`src/rtl/o_linebuf_reader.sv`:
```
// Raster timing generator that reads a ping-pong pair of line buffers as packed
// words, unpacks them to pixels and tracks PS line fills against display demand.
module o_linebuf_reader #(
    parameter int H_ACTIVE = 640,
    parameter int H_FP     = 16,
    parameter int H_SYNC   = 96,
    parameter int H_BP     = 48,
    parameter int V_ACTIVE = 480,
    parameter int V_FP     = 10,
    parameter int V_SYNC   = 2,
    parameter int V_BP     = 33,
    parameter bit SYNC_POL = 1'b0,
    parameter int DATA_W   = 32,
    parameter int PIX_W    = 8,
    parameter int ADDR_W   = 32
) (
    input  logic              pclk,
    input  logic              reset,
    input  logic [DATA_W-1:0] i_data,
    input  logic              line_ack,
    output logic              vsync,
    output logic              hsync,
    output logic              vde,
    output logic [ADDR_W-1:0] addr,
    output logic [PIX_W-1:0]  o_data,
    output logic              req_line,
    output logic [11:0]       req_line_num,
    output logic              req_frame,
    output logic              underrun
);
    localparam int PPW    = DATA_W / PIX_W;
    localparam int LANE_W = (PPW > 1) ? $clog2(PPW) : 1;

    localparam logic [11:0] HA      = 12'(H_ACTIVE);
    localparam logic [11:0] HS_BEG  = 12'(H_ACTIVE + H_FP);
    localparam logic [11:0] HS_END  = 12'(H_ACTIVE + H_FP + H_SYNC);
    localparam logic [11:0] H_LAST  = 12'(H_ACTIVE + H_FP + H_SYNC + H_BP - 1);
    localparam logic [11:0] VA      = 12'(V_ACTIVE);
    localparam logic [11:0] VS_BEG  = 12'(V_ACTIVE + V_FP);
    localparam logic [11:0] VS_END  = 12'(V_ACTIVE + V_FP + V_SYNC);
    localparam logic [11:0] V_LAST  = 12'(V_ACTIVE + V_FP + V_SYNC + V_BP - 1);
    localparam logic [11:0] PPW12   = 12'(PPW);

    logic [11:0] hcnt, vcnt;
    logic        act, hs, vs, frame_evt, line_start, line_end, pix_blank;
    logic [LANE_W-1:0] lane, lane_d1;
    logic [11:0] word_idx;
    logic        line_blank, blank_d1;
    logic [1:0]  valid, valid_nxt;
    logic        fill_ptr, fill_ptr_nxt;
    logic [2:1]  vld_pipe, hs_pipe, vs_pipe;
    logic [PPW-1:0][PIX_W-1:0] words;

    assign words = i_data;

    assign act        = (hcnt < HA) && (vcnt < VA);
    assign hs         = (hcnt >= HS_BEG) && (hcnt < HS_END);
    assign vs         = (vcnt >= VS_BEG) && (vcnt < VS_END);
    assign frame_evt  = (hcnt == '0) && (vcnt == VA);
    assign line_start = (hcnt == '0) && (vcnt < VA);
    assign line_end   = (hcnt == HA) && (vcnt < VA);
    assign lane       = LANE_W'(hcnt % PPW12);
    assign word_idx   = hcnt / PPW12;

    // First pixel of a line sees the fill state directly; later pixels use the latched decision.
    assign pix_blank  = (hcnt == '0) ? ~valid[vcnt[0]] : line_blank;

    // Frame clear first, then line-end clear, then the ack: an ack always lands on the cleared view.
    always_comb begin
        valid_nxt    = valid;
        fill_ptr_nxt = fill_ptr;
        if (frame_evt) begin
            valid_nxt    = '0;
            fill_ptr_nxt = 1'b0;
        end
        if (line_end)
            valid_nxt[vcnt[0]] = 1'b0;
        if (line_ack && !valid_nxt[fill_ptr_nxt]) begin
            valid_nxt[fill_ptr_nxt] = 1'b1;
            fill_ptr_nxt            = ~fill_ptr_nxt;
        end
    end

    always_ff @(posedge pclk) begin
        if (reset) begin
            hcnt         <= '0;
            vcnt         <= VA;
            valid        <= '0;
            fill_ptr     <= 1'b0;
            line_blank   <= 1'b0;
            underrun     <= 1'b0;
            req_frame    <= 1'b0;
            req_line     <= 1'b0;
            req_line_num <= '0;
            addr         <= '0;
            vld_pipe     <= '0;
            hs_pipe      <= '0;
            vs_pipe      <= '0;
            blank_d1     <= 1'b0;
            lane_d1      <= '0;
            o_data       <= '0;
        end else begin
            if (hcnt == H_LAST) begin
                hcnt <= '0;
                vcnt <= (vcnt == V_LAST) ? 12'd0 : vcnt + 12'd1;
            end else begin
                hcnt <= hcnt + 12'd1;
            end

            req_frame <= frame_evt;
            req_line  <= line_end && (vcnt + 12'd2 < VA);
            if (line_end && (vcnt + 12'd2 < VA))
                req_line_num <= vcnt + 12'd2;

            valid    <= valid_nxt;
            fill_ptr <= fill_ptr_nxt;

            if (line_start) begin
                line_blank <= ~valid[vcnt[0]];
                if (!valid[vcnt[0]])
                    underrun <= 1'b1;
            end

            if (act && (lane == '0))
                addr <= {vcnt[0], (ADDR_W-1)'(word_idx)};

            vld_pipe <= {vld_pipe[1], act};
            hs_pipe  <= {hs_pipe[1], hs};
            vs_pipe  <= {vs_pipe[1], vs};
            blank_d1 <= pix_blank;
            lane_d1  <= lane;
            o_data   <= (vld_pipe[1] && !blank_d1) ? words[lane_d1] : '0;
        end
    end

    assign vde   = vld_pipe[2];
    assign hsync = hs_pipe[2] ? SYNC_POL : ~SYNC_POL;
    assign vsync = vs_pipe[2] ? SYNC_POL : ~SYNC_POL;

endmodule

```
`config.mk`:
```
export PLATFORM = asap7
export DESIGN_NAME = o_linebuf_reader
export DESIGN_NICKNAME = d
export VERILOG_FILES = /design/src/rtl/o_linebuf_reader.sv
export SDC_FILE = /design/constraint.sdc
export NUM_CORES = 1
export LEC_CHECK = 0
export BUFFER_PORTS_ARGS = -buffer_cell BUFx2_ASAP7_75t_R
export CORE_ASPECT_RATIO = 1.1
export CORE_MARGIN = 0.5
export CORE_UTILIZATION = 51
export CORNER = BC
export CTS_BUF_LIST = BUFx8_ASAP7_75t_R
export DETAILED_ROUTE_END_ITERATION = 12
export PLACE_DENSITY_LB_ADDON = 0.3
export SLEW_MARGIN = 20
export SYNTH_ARGS = -nofsm -noshare
export SYNTH_HDL_FRONTEND = slang
export SYNTH_SLANG_ARGS = --single-unit
```
`constraint.sdc`:
```
# times in ps, capacitances in fF
create_clock -name pclk -period 225 [get_ports pclk]
set_clock_uncertainty 10 [all_clocks]
set_input_delay 33.75 -clock pclk [delete_from_list [all_inputs] [get_ports pclk]]
set_output_delay 33.75 -clock pclk [all_outputs]
set_load 1 [all_outputs]
```
==> flow_summary.yaml, run 1 <==
routing:
  drc: 0
  vias: 3603
  drt_wl_total_um: 878
  routed_wire_length_per_instance_um: 1.50
  via_per_inst: 6.14
  final_antenna_net_count: 0
  number_of_detailed_routing_iterations_run_before_antenna_repair: 4
  dr.first_iter.drc_count: 100
critical_path:
  cp_max_fo: 16
  crit_path_start_kind: "flip-flop"
  rr_endpoint: "req_line_num[5]$_SDFFE_PP0P_"
  endpoint_kind: "flip-flop"
  r2r-start: "vcnt[11]$_SDFFE_PP0P_"
  required_time_of_the_critical_path_ps: 251
  worstSetupPathType: "flip-flop to flip-flop"
  setup.reg_to_reg.worst_slack_ps: 11
  arrival_ps: 240
  r2r.worst_path.cells: 6
sta:
  fin_crit_ps: 214
  rsz0062_at_grt: "no"
  hold_violations: 0
  period_share_pct: 95.3
  worstMarginPinSlew_ps: 68.7
  timing.final.ws_setup_ps: 10.6
  maxSlewViolCount: 0
  maxClockFrequency_mhz: 4660
  finalSetupViolations: 0
  worst_max_slew_margin_expressed_relative_to_the_limit_pct: 78.5
  finalSetupTns_ps: 0
yosys:
  synthTopCellsByArea: "DFFHQNx1_ASAP7_75t_R (41%), OA211x2_ASAP7_75t_R (7.8%), BUFx2_ASAP7_75t_R (6.8%)"
  post-synth-top-area-fraction_pct: 40.8
  syn-mean-instance-area_um2: 0.122
  ys_dominant_reg_cell: "DFFHQNx1_ASAP7_75t_R"
  yosys_warnings: 1
  ys_seq_area_share_pct: 40.8
  synth_common_cells: "DFFHQNx1_ASAP7_75t_R (71), INVx1_ASAP7_75t_R (60), BUFx2_ASAP7_75t_R (47)"
  ys_types: 26
  synth_comb_area_leader: "simple AND/OR/NAND/NOR gates"
  top_count_cell_post_synth: "DFFHQNx1_ASAP7_75t_R"
  post_synth_instance_area_um2: 50.7
  async_flop_share_pct: 0
  synth_simple_gate_area_share_pct: 27.1
  synth-seq-cells: 71
  post_synthesis_cell_type_with_the_largest_combined_area: "DFFHQNx1_ASAP7_75t_R"
  syn-instance-count: 417
  synth-compound-area-share_pct: 15.8
  yosys.area_share.xor_xnor_pct: 3.16
  synth_fa_ha_area_share_pct: 0
clock_network:
  cts.htree.levels: 3
  clock_sink_count: 71
  tritoncts_clock_tree: "done"
  clk_pin_slew_ps: 13
  clock_path_buffers: 2
  cts_made_buffers: 9
  clk_latency_ps: 41
  ctsRootBufferMaster: "BUFx8_ASAP7_75t_R"
  post_cts.resized_instances: 0
pwr:
  leakage_power_nw: 40.7
  power.total_mw: 0.968
  p_per_area_nw_per_um2: 16000
  max-vdd-ir-drop_mv: 5.31
global_routing:
  grt_start_max_net_pins: 20
  globalRoute.totalOverflow: 0
  gr-usage-all-layers_pct: 9.28
  grt_first_pass_wirelength_mm: 1.47
  grt_pass1_vias: 3490
hold_path:
  worstHoldPathCells: 3
  worst_hold_path.endpoint: "vs_pipe[2]$_SDFF_PP0_"
  hold_start: "reset"
  timing.hold.worst.class: "primary input to flip-flop"
finish:
  layout-drive-gt1-share_pct: 40.5
  finalNetCount: 541
  area_growth_syn_to_layout_pct: 19.6
  insertedDiodeCount: 0
placement:
  place_worst_setup_slack_ps: 10.1
  gp_routability_congestion: 0.543
  dpl.hpwl_um: 692
  port_buffers: 71
floorplan:
  floorplan.io_pins: 93
  row_cnt: 38
  fp.dieW_um: 10.5
  initial_utilization_pct: 52.3
  core_area_um2: 97.0
  die_area_um2: 120
  die-height_um: 11.5
run_status:
  status: "completed"
flow_run:
  cap_viol_max_count: 0
-- how the worst max path moves through the flow --
stage | start | to | slack (ps)
finish | vcnt[11]$_SDFFE_PP0P_ | req_line_num[5]$_SDFFE_PP0P_ | 11
global route | vcnt[11]$_SDFFE_PP0P_ | req_line_num[5]$_SDFFE_PP0P_ | 4
CTS | vcnt[11]$_SDFFE_PP0P_ | req_line_num[5]$_SDFFE_PP0P_ | 10
detailed placement | hcnt[0]$_SDFF_PP0_ | vcnt[6]$_SDFFE_PP1P_ | 10
global placement | hcnt[1]$_SDFF_PP0_ | vcnt[1]$_SDFFE_PP0P_ | 13
floorplan | hcnt[0]$_SDFF_PP0_ | vcnt[10]$_SDFFE_PP0P_ | -18
-- repair_timing --
item                      in CTS  in global routing
hold endpoints to repair       2                  0
setup buffers                  0                  0
hold buffers                   2                  0
-- sequential cells by signal, indices dropped and copies added, names as in the netlist --
name / count
hcnt: 12
req_line_num: 12
vcnt: 12
addr: 11
o_data: 8
hs_pipe: 2
lane_d1: 2
valid: 2
vld_pipe: 2
vs_pipe: 2
blank_d1: 1
fill_ptr: 1
line_blank: 1
req_frame: 1
req_line: 1
underrun: 1
-- kinds of logic (layout without fill, tap and decap cells) --
logic type | Yosys count | after routing
AOI/OAI and AO/OA | 71 | 71
xor gates and xnor gates | 10 | 10
buffers and inverters | 113 | 187
DFF | 71 | 71
other | 1 | 21
and+or+nand+nor | 151 | 151
-- layout by cell type (no fill, tap or decap), types with 3 or more instances in the layout --
cell type	count
OR2x2_ASAP7_75t_R	6
XNOR2x2_ASAP7_75t_R	5
XOR2x2_ASAP7_75t_R	5
DFFHQNx1_ASAP7_75t_R	71
BUFx2_ASAP7_75t_R	73
OA211x2_ASAP7_75t_R	34
BUFx3_ASAP7_75t_R	37
AND2x2_ASAP7_75t_R	22
AND5x1_ASAP7_75t_R	6
NOR2x1_ASAP7_75t_R	28
OR4x1_ASAP7_75t_R	6
AOI211x1_ASAP7_75t_R	3
INVx1_ASAP7_75t_R	60
OR3x1_ASAP7_75t_R	12
TIELOx1_ASAP7_75t_R	21
AOI21x1_ASAP7_75t_R	3
OAI21x1_ASAP7_75t_R	10
OA21x2_ASAP7_75t_R	7
BUFx8_ASAP7_75t_R	9
OR5x1_ASAP7_75t_R	4
NAND2x1_ASAP7_75t_R	33
AO21x1_ASAP7_75t_R	13
AND4x1_ASAP7_75t_R	9
AND3x1_ASAP7_75t_R	24
-- through the flow --
stage / hold slack (ps) / std cells / util, % / cell area, um^2
2_1_floorplan: 22.8 / 437 / - / 51.6
3_3_place_gp: 23.0 / 569 / 60.2 / 58.3
3_5_place_dp: 23.1 / 569 / 60.2 / 58.3
4_1_cts: 11.0 / 587 / 62.6 / 60.7
5_1_grt: 11.6 / 587 / 62.6 / 60.7
6_report: 12.0 / 587 / 62.6 / 60.7
-- critical path, stage by stage (launching register included) --
cell and delay (ps):
DFFHQNx1_ASAP7_75t_R 49, AND3x1_ASAP7_75t_R 26, AND4x1_ASAP7_75t_R 32, OA211x2_ASAP7_75t_R 39, BUFx3_ASAP7_75t_R 25, NOR2x1_ASAP7_75t_R 8, OA21x2_ASAP7_75t_R 18
-- cell type report --
type                    count  area [um^2]
inverters                  60         2.62
fillers                   539         36.3
multi-input cells         232         23.3
tie cells                  21        0.919
well taps                  76         2.22
clock inverters             7        0.583
clock buffers               9         1.57
flip-flops and latches     71         20.7
repair buffers            111         8.70
-- report_power, final --
group          switching (mW)  internal (mW)  total [mW]
Combinational          0.0399         0.0468      0.0867
Sequential            0.00588          0.483       0.489
Clock                   0.194          0.199       0.392
Total                   0.240          0.729       0.968
-- metal layers --
| layer | up-vias | routed length, um | GRT usage [%] |
|---|---|---|---|
| M1 | 1503 | - | - |
| M2 | 1841 | 323 | 19.1 |
| M3 | 188 | 433 | 18.6 |
| M4 | 71 | 66 | 2.73 |
| M5 | 0 | 55 | 5.02 |
| M6 | 0 | 0 | 0 |
| M7 | - | 0 | 0 |
(Power assumes the default switching activity.)
==> run 2, diff against run 1 <==
--- a/config.mk
+++ b/config.mk
@@ -8,7 +8,7 @@
 export BUFFER_PORTS_ARGS = -buffer_cell BUFx2_ASAP7_75t_R
 export CORE_ASPECT_RATIO = 1.1
 export CORE_MARGIN = 0.5
-export CORE_UTILIZATION = 51
+export CORE_UTILIZATION = 55
 export CORNER = BC
 export CTS_BUF_LIST = BUFx8_ASAP7_75t_R
 export DETAILED_ROUTE_END_ITERATION = 12
==> constraint.sdc (replaced) <==
# times in ps, capacitances in fF
create_clock -name pclk -period 221 [get_ports pclk]
set_clock_uncertainty 10 [all_clocks]
set_input_delay 33.15 -clock pclk [delete_from_list [all_inputs] [get_ports pclk]]
set_output_delay 33.15 -clock pclk [all_outputs]
set_load 1 [all_outputs]
==> flow_summary.yaml, run 2 (synthesis results as in run 1) <==
run_status:
  status: "completed"
critical_path:
  rr_endpoint: "req_line_num[5]$_SDFFE_PP0P_"
  crit_path_start_kind: "flip-flop"
  arrival_ps: 239
  worstSetupPathType: "flip-flop to flip-flop"
  endpoint_kind: "flip-flop"
  required_time_of_the_critical_path_ps: 247
  cp_max_fo: 17
  r2r-start: "hcnt[2]$_SDFF_PP0_"
  r2r.worst_path.cells: 6
  setup.reg_to_reg.worst_slack_ps: 9
clock_network:
  tritoncts_clock_tree: "done"
  clock_sink_count: 71
  ctsRootBufferMaster: "BUFx8_ASAP7_75t_R"
  cts.htree.levels: 3
  post_cts.resized_instances: 0
  clk_latency_ps: 41
  clk_pin_slew_ps: 13
  cts_made_buffers: 9
  cts_post_setup_buffers_inserted: 0
  clock_path_buffers: 2
sta:
  finalSetupViolations: 0
  maxSlewViolCount: 0
  worst_max_slew_margin_expressed_relative_to_the_limit_pct: 74.3
  hold_violations: 0
  worstMarginPinSlew_ps: 82.3
  rsz0062_at_grt: "no"
  fin_crit_ps: 212
  period_share_pct: 96.1
  maxClockFrequency_mhz: 4710
routing:
  via_per_inst: 6.20
  route.layer.m2.wl_um: 318
  m4RoutedLength_um: 80
  final_antenna_net_count: 0
  m3_wirelength_um: 448
  vias: 3640
  dr.first_iter.drc_count: 64
  number_of_detailed_routing_iterations_run_before_antenna_repair: 3
  drc: 0
  drt_wl_total_um: 884
  routed_wire_length_per_instance_um: 1.51
hold_path:
  worst_hold_path.endpoint: "valid[0]$_SDFF_PP0_"
  worstHoldPathCells: 4
  hold_start: "line_ack"
  timing.hold.worst.class: "primary input to flip-flop"
floorplan:
  die-height_um: 11.1
  core_area_um2: 90.6
  floorplan.io_pins: 93
  die_area_um2: 112
  row_cnt: 37
  initial_utilization_pct: 56.0
  fp.dieW_um: 10.2
global_routing:
  grt_first_pass_wirelength_mm: 1.42
  grt_pass1_vias: 3350
  globalRoute.totalOverflow: 0
  gr-usage-all-layers_pct: 9.79
  grt_start_max_net_pins: 20
finish:
  layout.cells.most_common_list: "BUFx2_ASAP7_75t_R (72), DFFHQNx1_ASAP7_75t_R (71), INVx1_ASAP7_75t_R (60)"
  finalNetCount: 543
  insertedDiodeCount: 0
  fin_cells: 587
  layout-drive-gt1-share_pct: 40.7
  design_area_um2: 60.9
  layout.cells.most_common: "BUFx2_ASAP7_75t_R"
  biggest_registers_after_layout: "hcnt (12), req_line_num (12), vcnt (12)"
  area_growth_syn_to_layout_pct: 20.2
pwr:
  max-vdd-ir-drop_mv: 6.77
  p_per_area_nw_per_um2: 16500
  leakage_power_nw: 41.5
placement:
  port_buffers: 71
  dpl.hpwl_um: 689
  gp_routability_congestion: 0.523
  numPlacedInstances: 570
  place_area_um2: 58.6
flow_run:
  cap_viol_max_count: 0
==> run 2: changes by cell type in the layout (fill, tap and decap cells not counted), sizes merged <==
| cell | previous run | this run |
|---|---|---|
| BUF | 120 | 124 |
| INV | 67 | 65 |
==> run 2: layout make-up <==
cell class | instances | area, um^2
fillers | 493 | 29.7
multi-input cells | 232 | 23.3
flip-flops and latches | 71 | 20.7
repair buffers | 113 | 8.89
inverters | 60 | 2.62
well taps | 74 | 2.16
clock buffers | 11 | 1.92
tie cells | 21 | 0.919
clock inverters | 5 | 0.379
==> run 2: critical path: stages, from the launching register on <==
cell and delay [ps]:
DFFHQNx1_ASAP7_75t_R 48, AND4x1_ASAP7_75t_R 30, AND4x1_ASAP7_75t_R 27, OA211x2_ASAP7_75t_R 40
BUFx3_ASAP7_75t_R 24, NOR2x1_ASAP7_75t_R 8, OA21x2_ASAP7_75t_R 17
==> run 2: metal layers <==
layer	part of all wire (%)	track usage, %
M3	51	20.6
M2	36	20.9
M7	0	0
M4	9.0	2.15
M6	0	0
M5	4.2	3.95
==> run 2: what timing repair did <==
| item | in CTS | in global routing |
|---|---|---|
| hold endpoints to repair | 1 | 0 |
| endpoints found under the setup margin | 0 | 0 |
| hold buffers | 1 | 0 |
==> run 2: stage by stage <==
stage / setup TNS [ps] / power [mW] / setup WS, ps / hold WS, ps / util (%)
2_1_floorplan: -38.3 / 0.583 / -21.7 / 22.8 / -
3_3_place_gp: 0 / 0.598 / 8.46 / 23.2 / 64.6
3_5_place_dp: 0 / 0.600 / 6.76 / 23.1 / 64.6
4_1_cts: 0 / 1.01 / 9.44 / 11.4 / 67.2
5_1_grt: 0 / 1.03 / 4.51 / 13.1 / 67.2
6_report: 0 / 1.01 / 8.65 / 12.4 / 67.2
==> run 2: where the power goes <==
group,switching [mW],internal [mW]
Clock,0.187,0.235
Sequential,0.00679,0.492
Combinational,0.0402,0.0464
==> run 2: worst max path at each step <==
stage               depth (start not counted)               start                      endpoint  slack, ps
global route                                6  hcnt[4]$_SDFF_PP0_          vcnt[6]$_SDFFE_PP1P_          5
CTS                                         6  hcnt[4]$_SDFF_PP0_          vcnt[6]$_SDFFE_PP1P_          9
global placement                            6  hcnt[0]$_SDFF_PP0_          vcnt[6]$_SDFFE_PP1P_          8
detailed placement                          6  hcnt[0]$_SDFF_PP0_          vcnt[6]$_SDFFE_PP1P_          7
finish                                      6  hcnt[2]$_SDFF_PP0_  req_line_num[5]$_SDFFE_PP0P_          9
floorplan                                   7  hcnt[0]$_SDFF_PP0_         vcnt[10]$_SDFFE_PP0P_        -22
==> run 3, diff against run 2 <==
--- a/config.mk
+++ b/config.mk
@@ -13,6 +13,7 @@
 export CTS_BUF_LIST = BUFx8_ASAP7_75t_R
 export DETAILED_ROUTE_END_ITERATION = 12
 export PLACE_DENSITY_LB_ADDON = 0.3
+export RECOVER_POWER = 50
 export SLEW_MARGIN = 20
 export SYNTH_ARGS = -nofsm -noshare
 export SYNTH_HDL_FRONTEND = slang
==> flow_summary.yaml, run 3 (synthesis results as in run 1) <==
placement:
  dpl.hpwl_um: 689
  place_area_um2: 58.6
  port_buffers: 71
  place_worst_setup_slack_ps: 6.76
  gp_routability_congestion: 0.523
  numPlacedInstances: 570
routing:
  dr.first_iter.drc_count: 62
  via_per_inst: 6.19
  drt_wl_total_um: 883
  final_antenna_net_count: 0
  vias: 3635
  drc: 0
  routed_wire_length_per_instance_um: 1.50
  number_of_detailed_routing_iterations_run_before_antenna_repair: 3
hold_path:
  timing.hold.worst.class: "primary input to flip-flop"
critical_path:
  required_time_of_the_critical_path_ps: 247
  setup.reg_to_reg.worst_slack_ps: 9
  endpoint_kind: "flip-flop"
  startpoint: "hcnt[2]$_SDFF_PP0_"
  r2r.worst_path.cells: 6
  rr_endpoint: "req_line_num[5]$_SDFFE_PP0P_"
  crit_end: "req_line_num[5]$_SDFFE_PP0P_"
  r2r-start: "hcnt[2]$_SDFF_PP0_"
  cp_max_fo: 17
  arrival_ps: 238
  worstSetupPathType: "flip-flop to flip-flop"
  crit_path_start_kind: "flip-flop"
finish:
  biggest_registers_after_layout: "hcnt (12), req_line_num (12), vcnt (12)"
  insertedDiodeCount: 0
  fin_cells: 587
  area_growth_syn_to_layout_pct: 20.0
  layout.cells.most_common_list: "BUFx2_ASAP7_75t_R (78), DFFHQNx1_ASAP7_75t_R (71), INVx1_ASAP7_75t_R (60)"
  finalNetCount: 543
  layout.cells.most_common: "BUFx2_ASAP7_75t_R"
  design_area_um2: 60.8
  layout-drive-gt1-share_pct: 40.7
clock_network:
  clk_pin_slew_ps: 12
  post_cts.resized_instances: 0
  clock_sink_count: 71
  clock_path_buffers: 2
  cts_post_setup_buffers_inserted: 0
  clk_latency_ps: 41
  ctsRootBufferMaster: "BUFx8_ASAP7_75t_R"
  cts_made_buffers: 9
  cts_hold_buffers: 1
  cts.htree.levels: 3
  tritoncts_clock_tree: "done"
sta:
  finalSetupViolations: 0
  maxClockFrequency_mhz: 4720
  rsz0062_at_grt: "no"
  hold_slack_ps: 12.5
  worstMarginPinSlew_ps: 82.1
  timing.final.ws_setup_ps: 9.21
  maxSlewViolCount: 0
  fin_crit_ps: 212
  worst_max_slew_margin_expressed_relative_to_the_limit_pct: 74.4
  period_share_pct: 95.8
  hold_violations: 0
global_routing:
  groute.layer.m3.usage_pct: 20.6
  m4_usage_pct: 2.15
  grt_start_max_net_pins: 20
  grt_util_m2_pct: 20.9
  grt_most_used_layer: "M2"
  grt_pass1_vias: 3350
  gr-usage-all-layers_pct: 9.79
  globalRoute.totalOverflow: 0
  grt_first_pass_wirelength_mm: 1.42
floorplan:
  die_area_um2: 112
  floorplan.io_pins: 93
  core_area_um2: 90.6
  initial_utilization_pct: 56.0
  fp.dieW_um: 10.2
  row_cnt: 37
  die-height_um: 11.1
pwr:
  leakage_power_nw: 41.2
  p_per_area_nw_per_um2: 16500
  max-vdd-ir-drop_mv: 6.75
  power.total_mw: 1.01
run_status:
  status: "completed"
flow_run:
  cap_viol_max_count: 0
-- run 3: cell types whose count changed in the layout (fill, tap and decap cells not counted) --
cell	change
BUFx3_ASAP7_75t_R	-6
BUFx2_ASAP7_75t_R	+6
-- run 3: per-stage QoR --
stage / util (%) / setup TNS, ps
2_1_floorplan: - / -38.3
3_3_place_gp: 64.6 / 0
3_5_place_dp: 64.6 / 0
4_1_cts: 67.2 / 0
5_1_grt: 67.1 / 0
6_report: 67.1 / 0
-- run 3: area by class of cell --
type | count | area (um^2)
Clock buffer | 11 | 1.92
Clock inverter | 5 | 0.379
Fill cell | 497 | 29.8
Inverter | 60 | 2.62
Multi-Input combinational cell | 232 | 23.3
Sequential cell | 71 | 20.7
Tap cell | 74 | 2.16
Tie cell | 21 | 0.919
Timing Repair Buffer | 113 | 8.81
-- run 3: how the worst min path moves through the flow --
stage / startpoint / slack (ps) / endpoint / cells past startpoint
3_3_place_gp: vs_pipe[1]$_SDFF_PP0_ / 23 / vs_pipe[2]$_SDFF_PP0_ / 1
2_1_floorplan: hs_pipe[1]$_SDFF_PP0_ / 23 / hs_pipe[2]$_SDFF_PP0_ / 1
4_1_cts: line_ack / 11 / valid[0]$_SDFF_PP0_ / 4
5_1_grt: line_ack / 13 / valid[0]$_SDFF_PP0_ / 4
3_5_place_dp: vs_pipe[1]$_SDFF_PP0_ / 23 / vs_pipe[2]$_SDFF_PP0_ / 1
6_report: line_ack / 12 / valid[0]$_SDFF_PP0_ / 4
-- run 3: metal layers --
| metal | wire length (um) | vias up | share of wire [%] |
|---|---|---|---|
| M1 | - | 1507 | - |
| M2 | 317 | 1852 | 36 |
| M3 | 447 | 212 | 51 |
| M4 | 81 | 64 | 9.2 |
| M5 | 37 | 0 | 4.2 |
| M6 | 0 | 0 | 0 |
| M7 | 0 | - | 0 |
-- run 3: power breakdown --
part	leakage, nW	total [mW]	internal, mW	switching [mW]
Sequential	11.5	0.499	0.492	0.00673
Combinational	27.8	0.0860	0.0458	0.0402
Clock	1.94	0.421	0.235	0.186
Total	41.2	1.01	0.773	0.233
-- run 3: worst max-delay path: stages (launching register included) --
cell and delay, ps:
DFFHQNx1_ASAP7_75t_R 48, AND4x1_ASAP7_75t_R 30, AND4x1_ASAP7_75t_R 27, OA211x2_ASAP7_75t_R 40, BUFx3_ASAP7_75t_R 24, NOR2x1_ASAP7_75t_R 8, OA21x2_ASAP7_75t_R 17
